File: src/rtl/morra_cinese_param_if.sv
// Bus between the player input encoders and the morra cinese game engine.
// The master drives the moves and setup request; the slave returns results and scores.
interface morra_cinese_param_if #(
    parameter int CNT_W = 5
);
    logic             INIZIO;
    logic [1:0]       PRIMO;
    logic [1:0]       SECONDO;
    logic [1:0]       MANCHE;
    logic [1:0]       PARTITA;
    logic [CNT_W-1:0] PUNTI_PRIMO;
    logic [CNT_W-1:0] PUNTI_SECONDO;
    logic [CNT_W-1:0] MANCHE_GIOCATE;

    modport master (
        output INIZIO, PRIMO, SECONDO,
        input  MANCHE, PARTITA, PUNTI_PRIMO, PUNTI_SECONDO, MANCHE_GIOCATE
    );

    modport slave (
        input  INIZIO, PRIMO, SECONDO,
        output MANCHE, PARTITA, PUNTI_PRIMO, PUNTI_SECONDO, MANCHE_GIOCATE
    );
endinterface

File: src/rtl/morra_cinese_param.sv
// Rock-paper-scissors match engine: one manche per clock, configurable match length,
// lead-margin early finish and optional ban on repeating the previous winning move.
module morra_cinese_param #(
    parameter int MIN_MANCHE = 4,
    parameter int VANTAGGIO  = 2,
    parameter int CNT_W      = 5,
    parameter bit REGOLA_RIP = 1'b1
) (
    input  logic                   clk,
    input  logic                   rst_n,
    morra_cinese_param_if.slave    bus
);
    typedef enum logic [1:0] {IDLE = 2'd0, GIOCO = 2'd1, FINE = 2'd2} state_t;

    localparam logic [CNT_W-1:0] MIN_C  = CNT_W'(MIN_MANCHE);
    localparam logic [CNT_W-1:0] VANT_C = CNT_W'(VANTAGGIO);

    state_t           state_q, state_d;
    logic [CNT_W-1:0] max_q, max_d;
    logic [CNT_W-1:0] pp_q, pp_d;
    logic [CNT_W-1:0] ps_q, ps_d;
    logic [CNT_W-1:0] mg_q, mg_d;
    logic [1:0]       manche_q, manche_d;
    logic [1:0]       partita_q, partita_d;
    logic [1:0]       rec_who_q, rec_who_d;   // 00 none, 01 primo, 10 secondo
    logic [1:0]       rec_move_q, rec_move_d;

    logic             mosse_ok;
    logic             primo_vince;
    logic             pareggio;
    logic             bloccata;
    logic [CNT_W-1:0] scarto;

    always_ff @(posedge clk or negedge rst_n) begin
        if (!rst_n) begin
            state_q    <= IDLE;
            max_q      <= MIN_C;
            pp_q       <= '0;
            ps_q       <= '0;
            mg_q       <= '0;
            manche_q   <= 2'b00;
            partita_q  <= 2'b00;
            rec_who_q  <= 2'b00;
            rec_move_q <= 2'b00;
        end else begin
            state_q    <= state_d;
            max_q      <= max_d;
            pp_q       <= pp_d;
            ps_q       <= ps_d;
            mg_q       <= mg_d;
            manche_q   <= manche_d;
            partita_q  <= partita_d;
            rec_who_q  <= rec_who_d;
            rec_move_q <= rec_move_d;
        end
    end

    always_comb begin
        state_d    = state_q;
        max_d      = max_q;
        pp_d       = pp_q;
        ps_d       = ps_q;
        mg_d       = mg_q;
        manche_d   = 2'b00;
        partita_d  = partita_q;
        rec_who_d  = rec_who_q;
        rec_move_d = rec_move_q;

        mosse_ok    = (bus.PRIMO != 2'b00) && (bus.SECONDO != 2'b00);
        pareggio    = (bus.PRIMO == bus.SECONDO);
        primo_vince = ((bus.PRIMO == 2'b01) && (bus.SECONDO == 2'b11)) ||
                      ((bus.PRIMO == 2'b10) && (bus.SECONDO == 2'b01)) ||
                      ((bus.PRIMO == 2'b11) && (bus.SECONDO == 2'b10));
        bloccata    = REGOLA_RIP &&
                      (((rec_who_q == 2'b01) && (bus.PRIMO   == rec_move_q)) ||
                       ((rec_who_q == 2'b10) && (bus.SECONDO == rec_move_q)));
        scarto      = '0;

        if (bus.INIZIO) begin
            // Setup wins over any moves presented on the same cycle.
            max_d      = {{(CNT_W-4){1'b0}}, bus.SECONDO, bus.PRIMO} + MIN_C;
            pp_d       = '0;
            ps_d       = '0;
            mg_d       = '0;
            partita_d  = 2'b00;
            rec_who_d  = 2'b00;
            rec_move_d = 2'b00;
            state_d    = GIOCO;
        end else if (state_q == GIOCO && mosse_ok && !bloccata) begin
            mg_d = mg_q + 1'b1;
            if (pareggio) begin
                manche_d  = 2'b11;
                rec_who_d = 2'b00;
                rec_move_d = 2'b00;
            end else if (primo_vince) begin
                manche_d   = 2'b01;
                pp_d       = pp_q + 1'b1;
                rec_who_d  = 2'b01;
                rec_move_d = bus.PRIMO;
            end else begin
                manche_d   = 2'b10;
                ps_d       = ps_q + 1'b1;
                rec_who_d  = 2'b10;
                rec_move_d = bus.SECONDO;
            end

            scarto = (pp_d >= ps_d) ? (pp_d - ps_d) : (ps_d - pp_d);
            if ((mg_d == max_q) || ((mg_d >= MIN_C) && (scarto >= VANT_C))) begin
                state_d = FINE;
                if (pp_d > ps_d)      partita_d = 2'b01;
                else if (pp_d < ps_d) partita_d = 2'b10;
                else                  partita_d = 2'b11;
            end
        end
    end

    always_comb begin
        bus.MANCHE         = manche_q;
        bus.PARTITA        = partita_q;
        bus.PUNTI_PRIMO    = pp_q;
        bus.PUNTI_SECONDO  = ps_q;
        bus.MANCHE_GIOCATE = mg_q;
    end
endmodule

File: src/flat_wrapper.sv
// flat-port wrapper written by rule: the top's interface ports become plain ports
module morra_cinese_param_flat 
#(
    parameter int MIN_MANCHE = 4,
    parameter int VANTAGGIO  = 2,
    parameter int CNT_W      = 5,
    parameter bit REGOLA_RIP = 1'b1
)
  (clk, rst_n, bus_INIZIO, bus_PRIMO, bus_SECONDO, bus_MANCHE, bus_PARTITA, bus_PUNTI_PRIMO, bus_PUNTI_SECONDO, bus_MANCHE_GIOCATE);
  morra_cinese_param_if #(.CNT_W(CNT_W)) bus_i ();
  input  logic clk;
  input  logic rst_n;
  input wire logic [$bits(bus_i.INIZIO)-1:0] bus_INIZIO;
  input wire logic [$bits(bus_i.PRIMO)-1:0] bus_PRIMO;
  input wire logic [$bits(bus_i.SECONDO)-1:0] bus_SECONDO;
  output wire logic [$bits(bus_i.MANCHE)-1:0] bus_MANCHE;
  output wire logic [$bits(bus_i.PARTITA)-1:0] bus_PARTITA;
  output wire logic [$bits(bus_i.PUNTI_PRIMO)-1:0] bus_PUNTI_PRIMO;
  output wire logic [$bits(bus_i.PUNTI_SECONDO)-1:0] bus_PUNTI_SECONDO;
  output wire logic [$bits(bus_i.MANCHE_GIOCATE)-1:0] bus_MANCHE_GIOCATE;
  assign bus_i.INIZIO = bus_INIZIO;
  assign bus_i.PRIMO = bus_PRIMO;
  assign bus_i.SECONDO = bus_SECONDO;
  assign bus_MANCHE = bus_i.MANCHE;
  assign bus_PARTITA = bus_i.PARTITA;
  assign bus_PUNTI_PRIMO = bus_i.PUNTI_PRIMO;
  assign bus_PUNTI_SECONDO = bus_i.PUNTI_SECONDO;
  assign bus_MANCHE_GIOCATE = bus_i.MANCHE_GIOCATE;
  morra_cinese_param #(.MIN_MANCHE(MIN_MANCHE), .VANTAGGIO(VANTAGGIO), .CNT_W(CNT_W), .REGOLA_RIP(REGOLA_RIP)) u_core (.clk(clk), .rst_n(rst_n), .bus(bus_i));
endmodule
File: config.mk
export PLATFORM = ihp-sg13g2
export DESIGN_NAME = morra_cinese_param_flat
export DESIGN_NICKNAME = d
export VERILOG_FILES = /design/src/rtl/morra_cinese_param_if.sv /design/src/rtl/morra_cinese_param.sv /design/src/flat_wrapper.sv
export SDC_FILE = /design/constraint.sdc
export NUM_CORES = 1
export LEC_CHECK = 0
export ABC_AREA = 1
export BUFFER_PORTS_ARGS = -buffer_cell sg13g2_buf_2
export CORE_MARGIN = 25
export CORE_UTILIZATION = 60
export CTS_BUF_LIST = sg13g2_buf_4
export DETAILED_ROUTE_END_ITERATION = 10
export PLACE_DENSITY_LB_ADDON = 0.12
export SLEW_MARGIN = 10
export SYNTH_ARGS = -nofsm -noshare
export SYNTH_HDL_FRONTEND = slang
export SYNTH_SLANG_ARGS = --single-unit
File: constraint.sdc
create_clock -name clk -period 4.4 [get_ports clk]
set_input_delay 0.88 -clock clk [delete_from_list [all_inputs] [get_ports clk]]
set_output_delay 0.88 -clock clk [all_outputs]
set_load 0.01 [all_outputs]
==> results of run 1 <==
[cell type report]
| class | instances | area (µm²) |
|---|---|---|
| Clock inverter | 2 | 10.9 |
| Timing Repair Buffer | 35 | 299 |
| Fill cell | 279 | 1550 |
| Clock buffer | 9 | 131 |
| Multi-Input combinational cell | 194 | 1770 |
| Sequential cell | 30 | 1470 |
| Inverter | 37 | 214 |
[worst reg2reg max path: stages (launching register included)]
cell	delay [ps]
dfrbpq_1	220
inv_1	70
nor3_2	160
nand4_1	220
xor2_1	200
or2_1	160
nand2_2	90
nand2_2	60
nand2_2	50
nand2_2	40
xnor2_1	90
nor2b_2	120
nand2_2	50
nand2_2	30
nand2_2	70
nand2_2	60
nand2_1	60
nand2_1	40
[state kept, by name, indices dropped and copies added, names as in the netlist]
signal / count
u_core.bus.MANCHE: 2
u_core.bus.MANCHE_GIOCATE: 5
u_core.bus.PARTITA: 2
u_core.bus.PUNTI_PRIMO: 5
u_core.bus.PUNTI_SECONDO: 5
u_core.max_q: 5
u_core.rec_move_q: 2
u_core.rec_who_q: 2
u_core.state_q: 2
[synthesized netlist by cell type (all sizes together)]
cell and n:
nand2 84, inv 37, dfrbpq 30, o21ai 23
nand3 22, nor2 16, a21oi 15, xnor2 13
buf 6, xor2 5, nor2b 4, a22oi 3
nand2b 2, nand4 2, nor3 2, and2 1
nor4 1, or2 1
[metal layers]
| layer | track usage | part of all wire | vias to the layer above |
|---|---|---|---|
| Metal4 | 0.00117 | 0.025 | 0 |
| Metal5 | 0 | 0 | - |
| Metal2 | 0.148 | 0.53 | 786 |
| Metal1 | - | - | 951 |
| Metal3 | 0.0877 | 0.44 | 31 |
[cells by family (layout without fill, tap and decap cells)]
kind of cell	after synthesis	in the layout	share of synthesized area
AOI/OAI and AO/OA	41	41	0.107
DFF	30	30	0.418
and+or+nand+nor	135	135	0.322
buffers and inverters	43	83	0.0780
xor gates and xnor gates	18	18	0.0743
[stage by stage]
| stage | power (W) | cells | setup slack (ps) | utilization | area (µm²) |
|---|---|---|---|---|---|
| finish | 0.000811 | 307 | 1580 | 0.715 | 3900 |
| global route | 0.000859 | 307 | 1370 | 0.715 | 3900 |
| CTS | 0.000816 | 307 | 1610 | 0.715 | 3900 |
| detailed placement | 0.000676 | 296 | 1380 | 0.689 | 3750 |
| global placement | 0.000673 | 296 | 1430 | 0.689 | 3750 |
| floorplan | 0.000613 | 267 | 1870 | - | 3510 |
[where the power goes]
part / internal [W] / total, W / switching, W
Combinational: 0.0000922 / 0.000228 / 0.000136
Sequential: 0.000423 / 0.000443 / 0.0000200
Clock: 0.0000759 / 0.000139 / 0.0000634
Total: 0.000591 / 0.000811 / 0.000219
[path summary, 6_finish.rpt]
check / end / cells past startpoint / slack [ps]
max: u_core.bus.PARTITA[1]$_DFFE_PN0P_ / 23 / 1580
min: u_core.bus.PARTITA[0]$_DFFE_PN0P_ / 2 / 290
max reg2reg: u_core.bus.PARTITA[1]$_DFFE_PN0P_ / 17 / 2490
min reg2reg: u_core.bus.PARTITA[0]$_DFFE_PN0P_ / 2 / 290
max in group asynchronous: u_core.bus.PUNTI_PRIMO[1]$_DFFE_PN0P_ / 3 / 3040
min in group asynchronous: u_core.bus.PUNTI_SECONDO[4]$_DFFE_PN0P_ / 2 / 1070
==> run summary, run 1 <==
setup TNS: 0 ps
Metal3 Wirelength: 2760 µm
CTS tree: built
most common cell after layout, fill and taps aside: nand2_1
well tap count: 0
CP most frequent cell: nand2_2
status: finished, final reports clean
min Tclk post-route: 2820 ps
RSZ-0062 raised after global routing: false
Overall Global Routing Usage: 0.0575
Port Buf Inserts: 25
clock slew at reported path FFs: 40 ps
Leak: 115 nW
vias in the first global route: 1744
CP startpoint: bus_SECONDO[1]
crit path DAT: 2920 ps
Avg Inst Size Synth: 13.2 µm²
DIE HEIGHT: 127 µm
Yosys top cell area share: 0.418
final hold viol count: 0
post-synthesis cell count: 267
crit path capture type: flop
Critical Path Slowest Stage Cell: nand4_1
critical path class: in -> reg
sequential-to-total area share from yosys stat: 0.418
Slew @ Worst Pin: 230 ps
drt initial violations: 85
Area growth, synth to finish: 10.8%
Num CTS Buffers: 9
Detailed Place HPWL: 5070 µm
Synthesized Nets: 274
H-tree Lvls: 3
post-CTS sizing: 0
First-pass DRT Iterations: 4
Hold WC Path Type: reg -> reg
drt total wl: 6250 µm
Placer Congestion: 0.483
synth top area cells: dfrbpq_1, nand2_1, o21ai_1, nand2_2, nand3_1
routed vias: 1768
CP required: 4500 ps
Final setup viols: 0
maximum vdd ir drop: 3.63 mV
Crit path largest cell delay: 220 ps
ant diodes: 0
Max FO, Critical Path: 8
initial antenna violation count: 0
total grt overflow: 0
hold_ws: 290 ps
fin crit share: 0.640
Max Cap Viol: 0
Rows: 19
post-CTS setup buffers: 0
DR WL Metal4: 154 µm
CP cell instances: buf_2 -> buf_1 -> inv_4 -> nand2_2 -> inv_2 -> nand2_2 -> nand2_2 -> nor3_2 -> nand4_1 -> xor2_1 -> or2_1 -> nand2_2 -> nand2_2 -> nand2_2 -> nand2_2 -> xnor2_1 -> nor2b_2 -> nand2_2 -> nand2_2 -> nand2_2 -> nand2_2 -> nand2_1 -> nand2_1
die area: 16000 µm²
Wirelength per Cell: 20.3 µm
CTS max path bufs: 2
FF-to-FF Start: u_core.bus.PUNTI_SECONDO[0]$_DFFE_PN0P_
post-route ant nets: 0
cts hold-fix bufs: 0
Initial Util: 0.645
max-fanout violation count: 0
Metal2 Routed Length: 3330 µm
critical path launch point type: input pin
most frequent cells in the layout: nand2_1, inv_1, dfrbpq_1, buf_2, o21ai_1
synthesized area: 3510 µm²
Synth Warn #: 1
Netlist cell types: 24
I/O pin total: 26
#FFs+latches synth: 30
Max-slew headroom: 0.908
first-pass GRT wire length: 10300 µm
clk root buf: buf_4
share of layout cells above drive strength 1: 0.199
PD cells: 208 nW/µm²
Post-Route Skew: 5.53 ps
family with the most delay on the worst path: simple AND/OR/NAND/NOR gates
DRC: 0
pin count of the biggest net entering global routing: 9
CORE AREA: 5450 µm²
Yosys top cell by area: dfrbpq_1
DR vias/cell: 5.76
DIE WIDTH: 127 µm
CTS sink cnt: 30
clock latency on the worst-skew pair: 220 ps
Net count, final: 314
WP buf/inv: 4
worst hold path startpoint: u_core.bus.PARTITA[0]$_DFFE_PN0P_
FMAX: 355 MHz
max-slew violations: 0
(Power assumes the default switching activity.)
==> run 2: changes to the inputs <==
Settings changed: ABC_AREA 1 to 0.
Clock period 4.4 ns to 2.8 ns, I/O delays scaled along.
==> run summary, run 2 <==
status: finished, final reports clean
Synth Warn #: 1
Max-slew headroom: 0.841
Metal4 usage: 0
Main synth FF type: dfrbpq_1
sequential-to-total area share from yosys stat: 0.306
clock slew at reported path FFs: 40 ps
most frequent cells in the layout: nor2_1, buf_1, o21ai_1, dfrbpq_1, nand2_1
Avg Inst Size Synth: 13.4 µm²
Slew @ Worst Pin: 399 ps
cts hold-fix bufs: 0
CP required: 2900 ps
share of layout cells above drive strength 1: 0.108
fin crit share: 0.908
Num CTS Buffers: 9
synth top area cells: dfrbpq_1, xnor2_1, nor2_1, o21ai_1, a21oi_1
post-route ant nets: 0
RSZ-0062 raised after global routing: false
well tap count: 0
H-tree Lvls: 3
Metal3 Track Usage GR: 0.102
final hold viol count: 0
Rows: 23
maximum vdd ir drop: 1.87 mV
CTS max path bufs: 2
Crit path largest cell delay: 290 ps
drt initial violations: 263
post-synthesis cell count: 358
CTS tree: built
pin count of the biggest net entering global routing: 9
most common library cells after synthesis: nor2_1, o21ai_1, dfrbpq_1, nand2_1
register cell area after layout: 1470 µm²
initial antenna violation count: 0
Netlist cell types: 36
Detailed Place HPWL: 7820 µm
DIE WIDTH: 140 µm
synthesized area: 4810 µm²
Leak: 175 nW
first-pass GRT wire length: 15700 µm
post-route setup slack: 257 ps
most common cell after layout, fill and taps aside: nor2_1
area of the multi-input gates: 3040 µm²
Hold WC Path Type: reg -> reg
DIE HEIGHT: 140 µm
crit path DAT: 2640 ps
post-CTS setup buffers: 0
routing usage on Metal2: 0.186
FF-to-FF Start: u_core.bus.PUNTI_SECONDO[1]$_DFFE_PN0P_
max-fanout violation count: 0
DRC: 0
clock latency on the worst-skew pair: 220 ps
Max FO, Critical Path: 7
Wirelength per Cell: 23.5 µm
#FFs+latches synth: 30
clk root buf: buf_4
Synthesized Nets: 365
crit path capture type: flop
family with the most delay on the worst path: compound AO/OA/AOI/OAI gates
Placer Congestion: 0.485
DR vias/cell: 6.55
I/O pin total: 26
vias in the first global route: 2579
setup TNS: 0 ps
critical path class: in -> reg
CORE AREA: 7720 µm²
die area: 19500 µm²
drt total wl: 9590 µm
ant diodes: 0
total grt overflow: 0
post-CTS sizing: 0
Yosys top cell area share: 0.306
Overall Global Routing Usage: 0.0694
FMAX: 393 MHz
First-pass DRT Iterations: 4
Post-Route Skew: 5.44 ps
WP buf/inv: 2
Final setup viols: 0
Yosys top cell by area: dfrbpq_1
# fillers: 419
top-count cell post-synth: nor2_1
critical path launch point type: input pin
Initial Util: 0.623
Max Cap Viol: 0
Net count, final: 416
setup slack at placement: 62.3 ps
CTS sink cnt: 30
Port Buf Inserts: 25
worst hold path startpoint: u_core.max_q[0]$_DFFE_PN0P_
CP startpoint: bus_SECONDO[0]
max-slew violations: 0
min Tclk post-route: 2540 ps
PD cells: 210 nW/µm²
Area growth, synth to finish: 8.49%
CP cell instances: buf_2 -> xor2_1 -> a22oi_1 -> buf_2 -> or3_2 -> a21oi_1 -> nor4_1 -> a221oi_1 -> or3_1 -> a221oi_1 -> o21ai_1 -> o21ai_1 -> mux2_1
routed vias: 2677
Critical Path Slowest Stage Cell: nor4_1
Most Crowded Layer GR: Metal2
## run 2: cell types whose count changed in the layout (fill, tap and decap cells not counted), sizes merged, moves of 12 or more
cell   previous run  this run
xnor2            13        27
buf              44        70
inv              39        16
mux2              0        12
nand2            84        30
nor2             16        52
a21oi            15        27
## run 2: power by group
group,total (W),switching [W],internal (W)
registers,0.000636,0.0000207,0.000615
clock network,0.000219,0.000100,0.000119
logic,0.000240,0.000138,0.000102
## run 2: final timing paths
check	endpoint	slack [ps]	depth (start not counted)
worst max-delay path	u_core.bus.PARTITA[0]$_DFFE_PN0P_	260	13
worst min-delay path	u_core.max_q[0]$_DFFE_PN0P_	310	2
worst max register to register	u_core.bus.PARTITA[0]$_DFFE_PN0P_	500	12
worst min register to register	u_core.max_q[0]$_DFFE_PN0P_	310	2
max in group asynchronous	u_core.bus.PUNTI_SECONDO[3]$_DFFE_PN0P_	1740	3
min in group asynchronous	u_core.rec_move_q[0]$_DFFE_PN0P_	740	2
## run 2: cell type report
cell class / instances / area share
multi-input combinational: 293 / 0.582
sequential: 30 / 0.282
timing repair buffer: 61 / 0.0943
inverter: 14 / 0.0150
clock inverter: 2 / 0.00209
clock buffer: 9 / 0.0250
## run 2: through the flow
step           instance area [µm²]  hold WS [ps]  std cells  total power, W   util
6_report                      5220           314        409         0.00110  0.676
5_1_grt                       5220           324        409         0.00115  0.676
4_1_cts                       5220           314        409         0.00110  0.676
3_5_place_dp                  5070           294        398        0.000880  0.657
3_3_place_gp                  5070           296        398        0.000875  0.657
2_1_floorplan                 4810           271        358        0.000814      -
## run 2: cell families (layout without fill, tap and decap cells)
family,Yosys count,after routing,share of synthesized area
flops,30,30,0.306
mux,12,12,0.0453
buf+inv,35,86,0.0630
simple gates,161,161,0.298
xor+xnor,37,37,0.112
compound gates,83,83,0.176
## run 2: metal layers
| layer | vias to the layer above | wire length [µm] |
|---|---|---|
| Metal1 | 1377 | - |
| Metal2 | 1211 | 5010 |
| Metal3 | 82 | 4030 |
| Metal4 | 7 | 478 |
| Metal5 | - | 68 |
## run 2: worst register-to-register path, stage delays in order (launching register included)
cell	delay [ps]
dfrbpq_1	260
buf_1	210
nor2_1	70
o21ai_1	90
nand4_1	120
a221oi_1	260
a221oi_1	200
a221oi_1	230
nor3_2	90
mux2_1	140
o21ai_1	70
o21ai_1	220
mux2_1	210
==> run 3: changes to the inputs <==
Settings changed: PLACE_DENSITY set to 0.87, PLACE_DENSITY_LB_ADDON 0.12 to not set.
==> run summary, run 3 (same netlist as run 2, synthesis figures left out) <==
status: finished, final reports clean
routed vias: 2703
FF-to-FF End: u_core.bus.PARTITA[1]$_DFFE_PN0P_
ant diodes: 0
final hold viol count: 0
critical path launch point type: input pin
FMAX: 387 MHz
most common cell after layout, fill and taps aside: nor2_1
H-tree Lvls: 3
crit path capture type: flop
clk root buf: buf_4
CP required: 2890 ps
Final setup viols: 0
die area: 19500 µm²
Wirelength per Cell: 23.1 µm
RSZ-0062 raised after global routing: false
max-fanout violation count: 0
clock slew at reported path FFs: 40 ps
worst hold endpoint: u_core.max_q[4]$_DFFE_PN0P_
Hold WC Path Type: reg -> reg
clock latency on the worst-skew pair: 210 ps
Area growth, synth to finish: 8.49%
fin crit share: 0.923
setup TNS: 0 ps
Leak: 185 nW
Port Buf Inserts: 25
Pwr Total: 0.00110 W
DIE HEIGHT: 140 µm
Max Cap Viol: 0
Net count, final: 416
well tap count: 0
DRC: 0
Max FO, Critical Path: 7
drt total wl: 9460 µm
Most Crowded Layer GR: Metal2
Crit path largest cell delay: 250 ps
Slew @ Worst Pin: 340 ps
min Tclk post-route: 2580 ps
pin count of the biggest net entering global routing: 9
most frequent cells in the layout: nor2_1, buf_1, o21ai_1, dfrbpq_1, nand2_1
I/O pin total: 26
family with the most delay on the worst path: compound AO/OA/AOI/OAI gates
share of layout cells above drive strength 1: 0.108
DIE WIDTH: 140 µm
CP cell instances: buf_2 -> buf_1 -> buf_1 -> nor2_1 -> mux2_1 -> a22oi_1 -> o21ai_1 -> a221oi_1 -> a221oi_1 -> or3_1 -> a221oi_1 -> o21ai_1 -> o21ai_1 -> mux2_1
Metal3 Track Usage GR: 0.101
post-route setup slack: 217 ps
Metal4 usage: 0.00164
WP buf/inv: 3
Rows: 23
DR vias/cell: 6.61
worst hold path startpoint: u_core.max_q[4]$_DFFE_PN0P_
setup slack at placement: 4.37 ps
routing usage on Metal2: 0.182
critical path class: in -> reg
drt initial violations: 293
CTS tree: built
post-route ant nets: 0
Critical Path Slowest Stage Cell: a221oi_1
Initial Util: 0.623
vias in the first global route: 2611
Post-Route Skew: 5.10 ps
Detailed Place HPWL: 7670 µm
total grt overflow: 0
FF-to-FF Start: u_core.bus.PUNTI_SECONDO[1]$_DFFE_PN0P_
First-pass DRT Iterations: 4
reg2reg setup slack: 540 ps
post-CTS sizing: 0
Num CTS Buffers: 9
Final Util: 0.676
PD cells: 211 nW/µm²
Placer Congestion: 0.517
CORE AREA: 7720 µm²
initial antenna violation count: 0
CTS sink cnt: 30
maximum vdd ir drop: 2.94 mV
CTS max path bufs: 2
first-pass GRT wire length: 16000 µm
Overall Global Routing Usage: 0.0688
Hold Path Depth: 2
Max-slew headroom: 0.864
crit path DAT: 2680 ps
max-slew violations: 0
R2R depth: 11
## run 3: cell counts in the layout (fill, tap and decap cells not counted)
No cell type changed its count.
## run 3: through the flow
stage / instance area [µm²] / hold WS, ps / cells
after floorplan: 4810 / 271 / 358
after global placement: 5060 / 291 / 396
after detailed placement: 5060 / 291 / 396
after CTS: 5200 / 304 / 407
after global routing: 5220 / 326 / 409
final: 5220 / 301 / 409
## run 3: cell type report
cell class / count / area [µm²]
repair buffers: 61 / 492
flip-flops and latches: 30 / 1470
clock buffers: 9 / 131
inverters: 14 / 78.0
clock inverters: 2 / 10.9
multi-input cells: 293 / 3040
fillers: 380 / 2500
## run 3: worst max path at each step
stage / endpoint / start / slack [ps] / cells after the start
after CTS: u_core.bus.PARTITA[0]$_DFFE_PN0P_ / bus_PRIMO[1] / 240 / 14
final: u_core.bus.PARTITA[1]$_DFFE_PN0P_ / bus_PRIMO[1] / 220 / 14
after detailed placement: u_core.bus.PARTITA[1]$_DFFE_PN0P_ / bus_PRIMO[1] / 4 / 14
after global placement: u_core.bus.PARTITA[0]$_DFFE_PN0P_ / bus_PRIMO[1] / 70 / 14
after floorplan: u_core.bus.PARTITA[0]$_DFFE_PN0P_ / bus_SECONDO[0] / 390 / 13
after global routing: u_core.bus.PARTITA[1]$_DFFE_PN0P_ / bus_PRIMO[1] / 40 / 14
## run 3: worst reg2reg max path, delay by kind of cell, from the launching register on
family / cells / stage delay [ps]
compound gates: 6 / 980
simple gates: 4 / 710
flops: 1 / 240
mux: 1 / 210
## run 3: what timing repair did
item | in CTS | in global routing
setup endpoints to repair | 0 | 2
setup buffers | 0 | 2
hold buffers | 0 | 0
## run 3: where the power goes
part	switching (W)	internal [W]	total [W]
combinational	0.000140	0.000105	0.000245
clock	0.0000996	0.000119	0.000219
sequential	0.0000198	0.000615	0.000635
## run 3: per-layer routing
metal	wire length, µm	vias up
Metal1	-	1373
Metal2	4940	1231
Metal3	4010	97
Metal4	499	2
Metal5	13	-
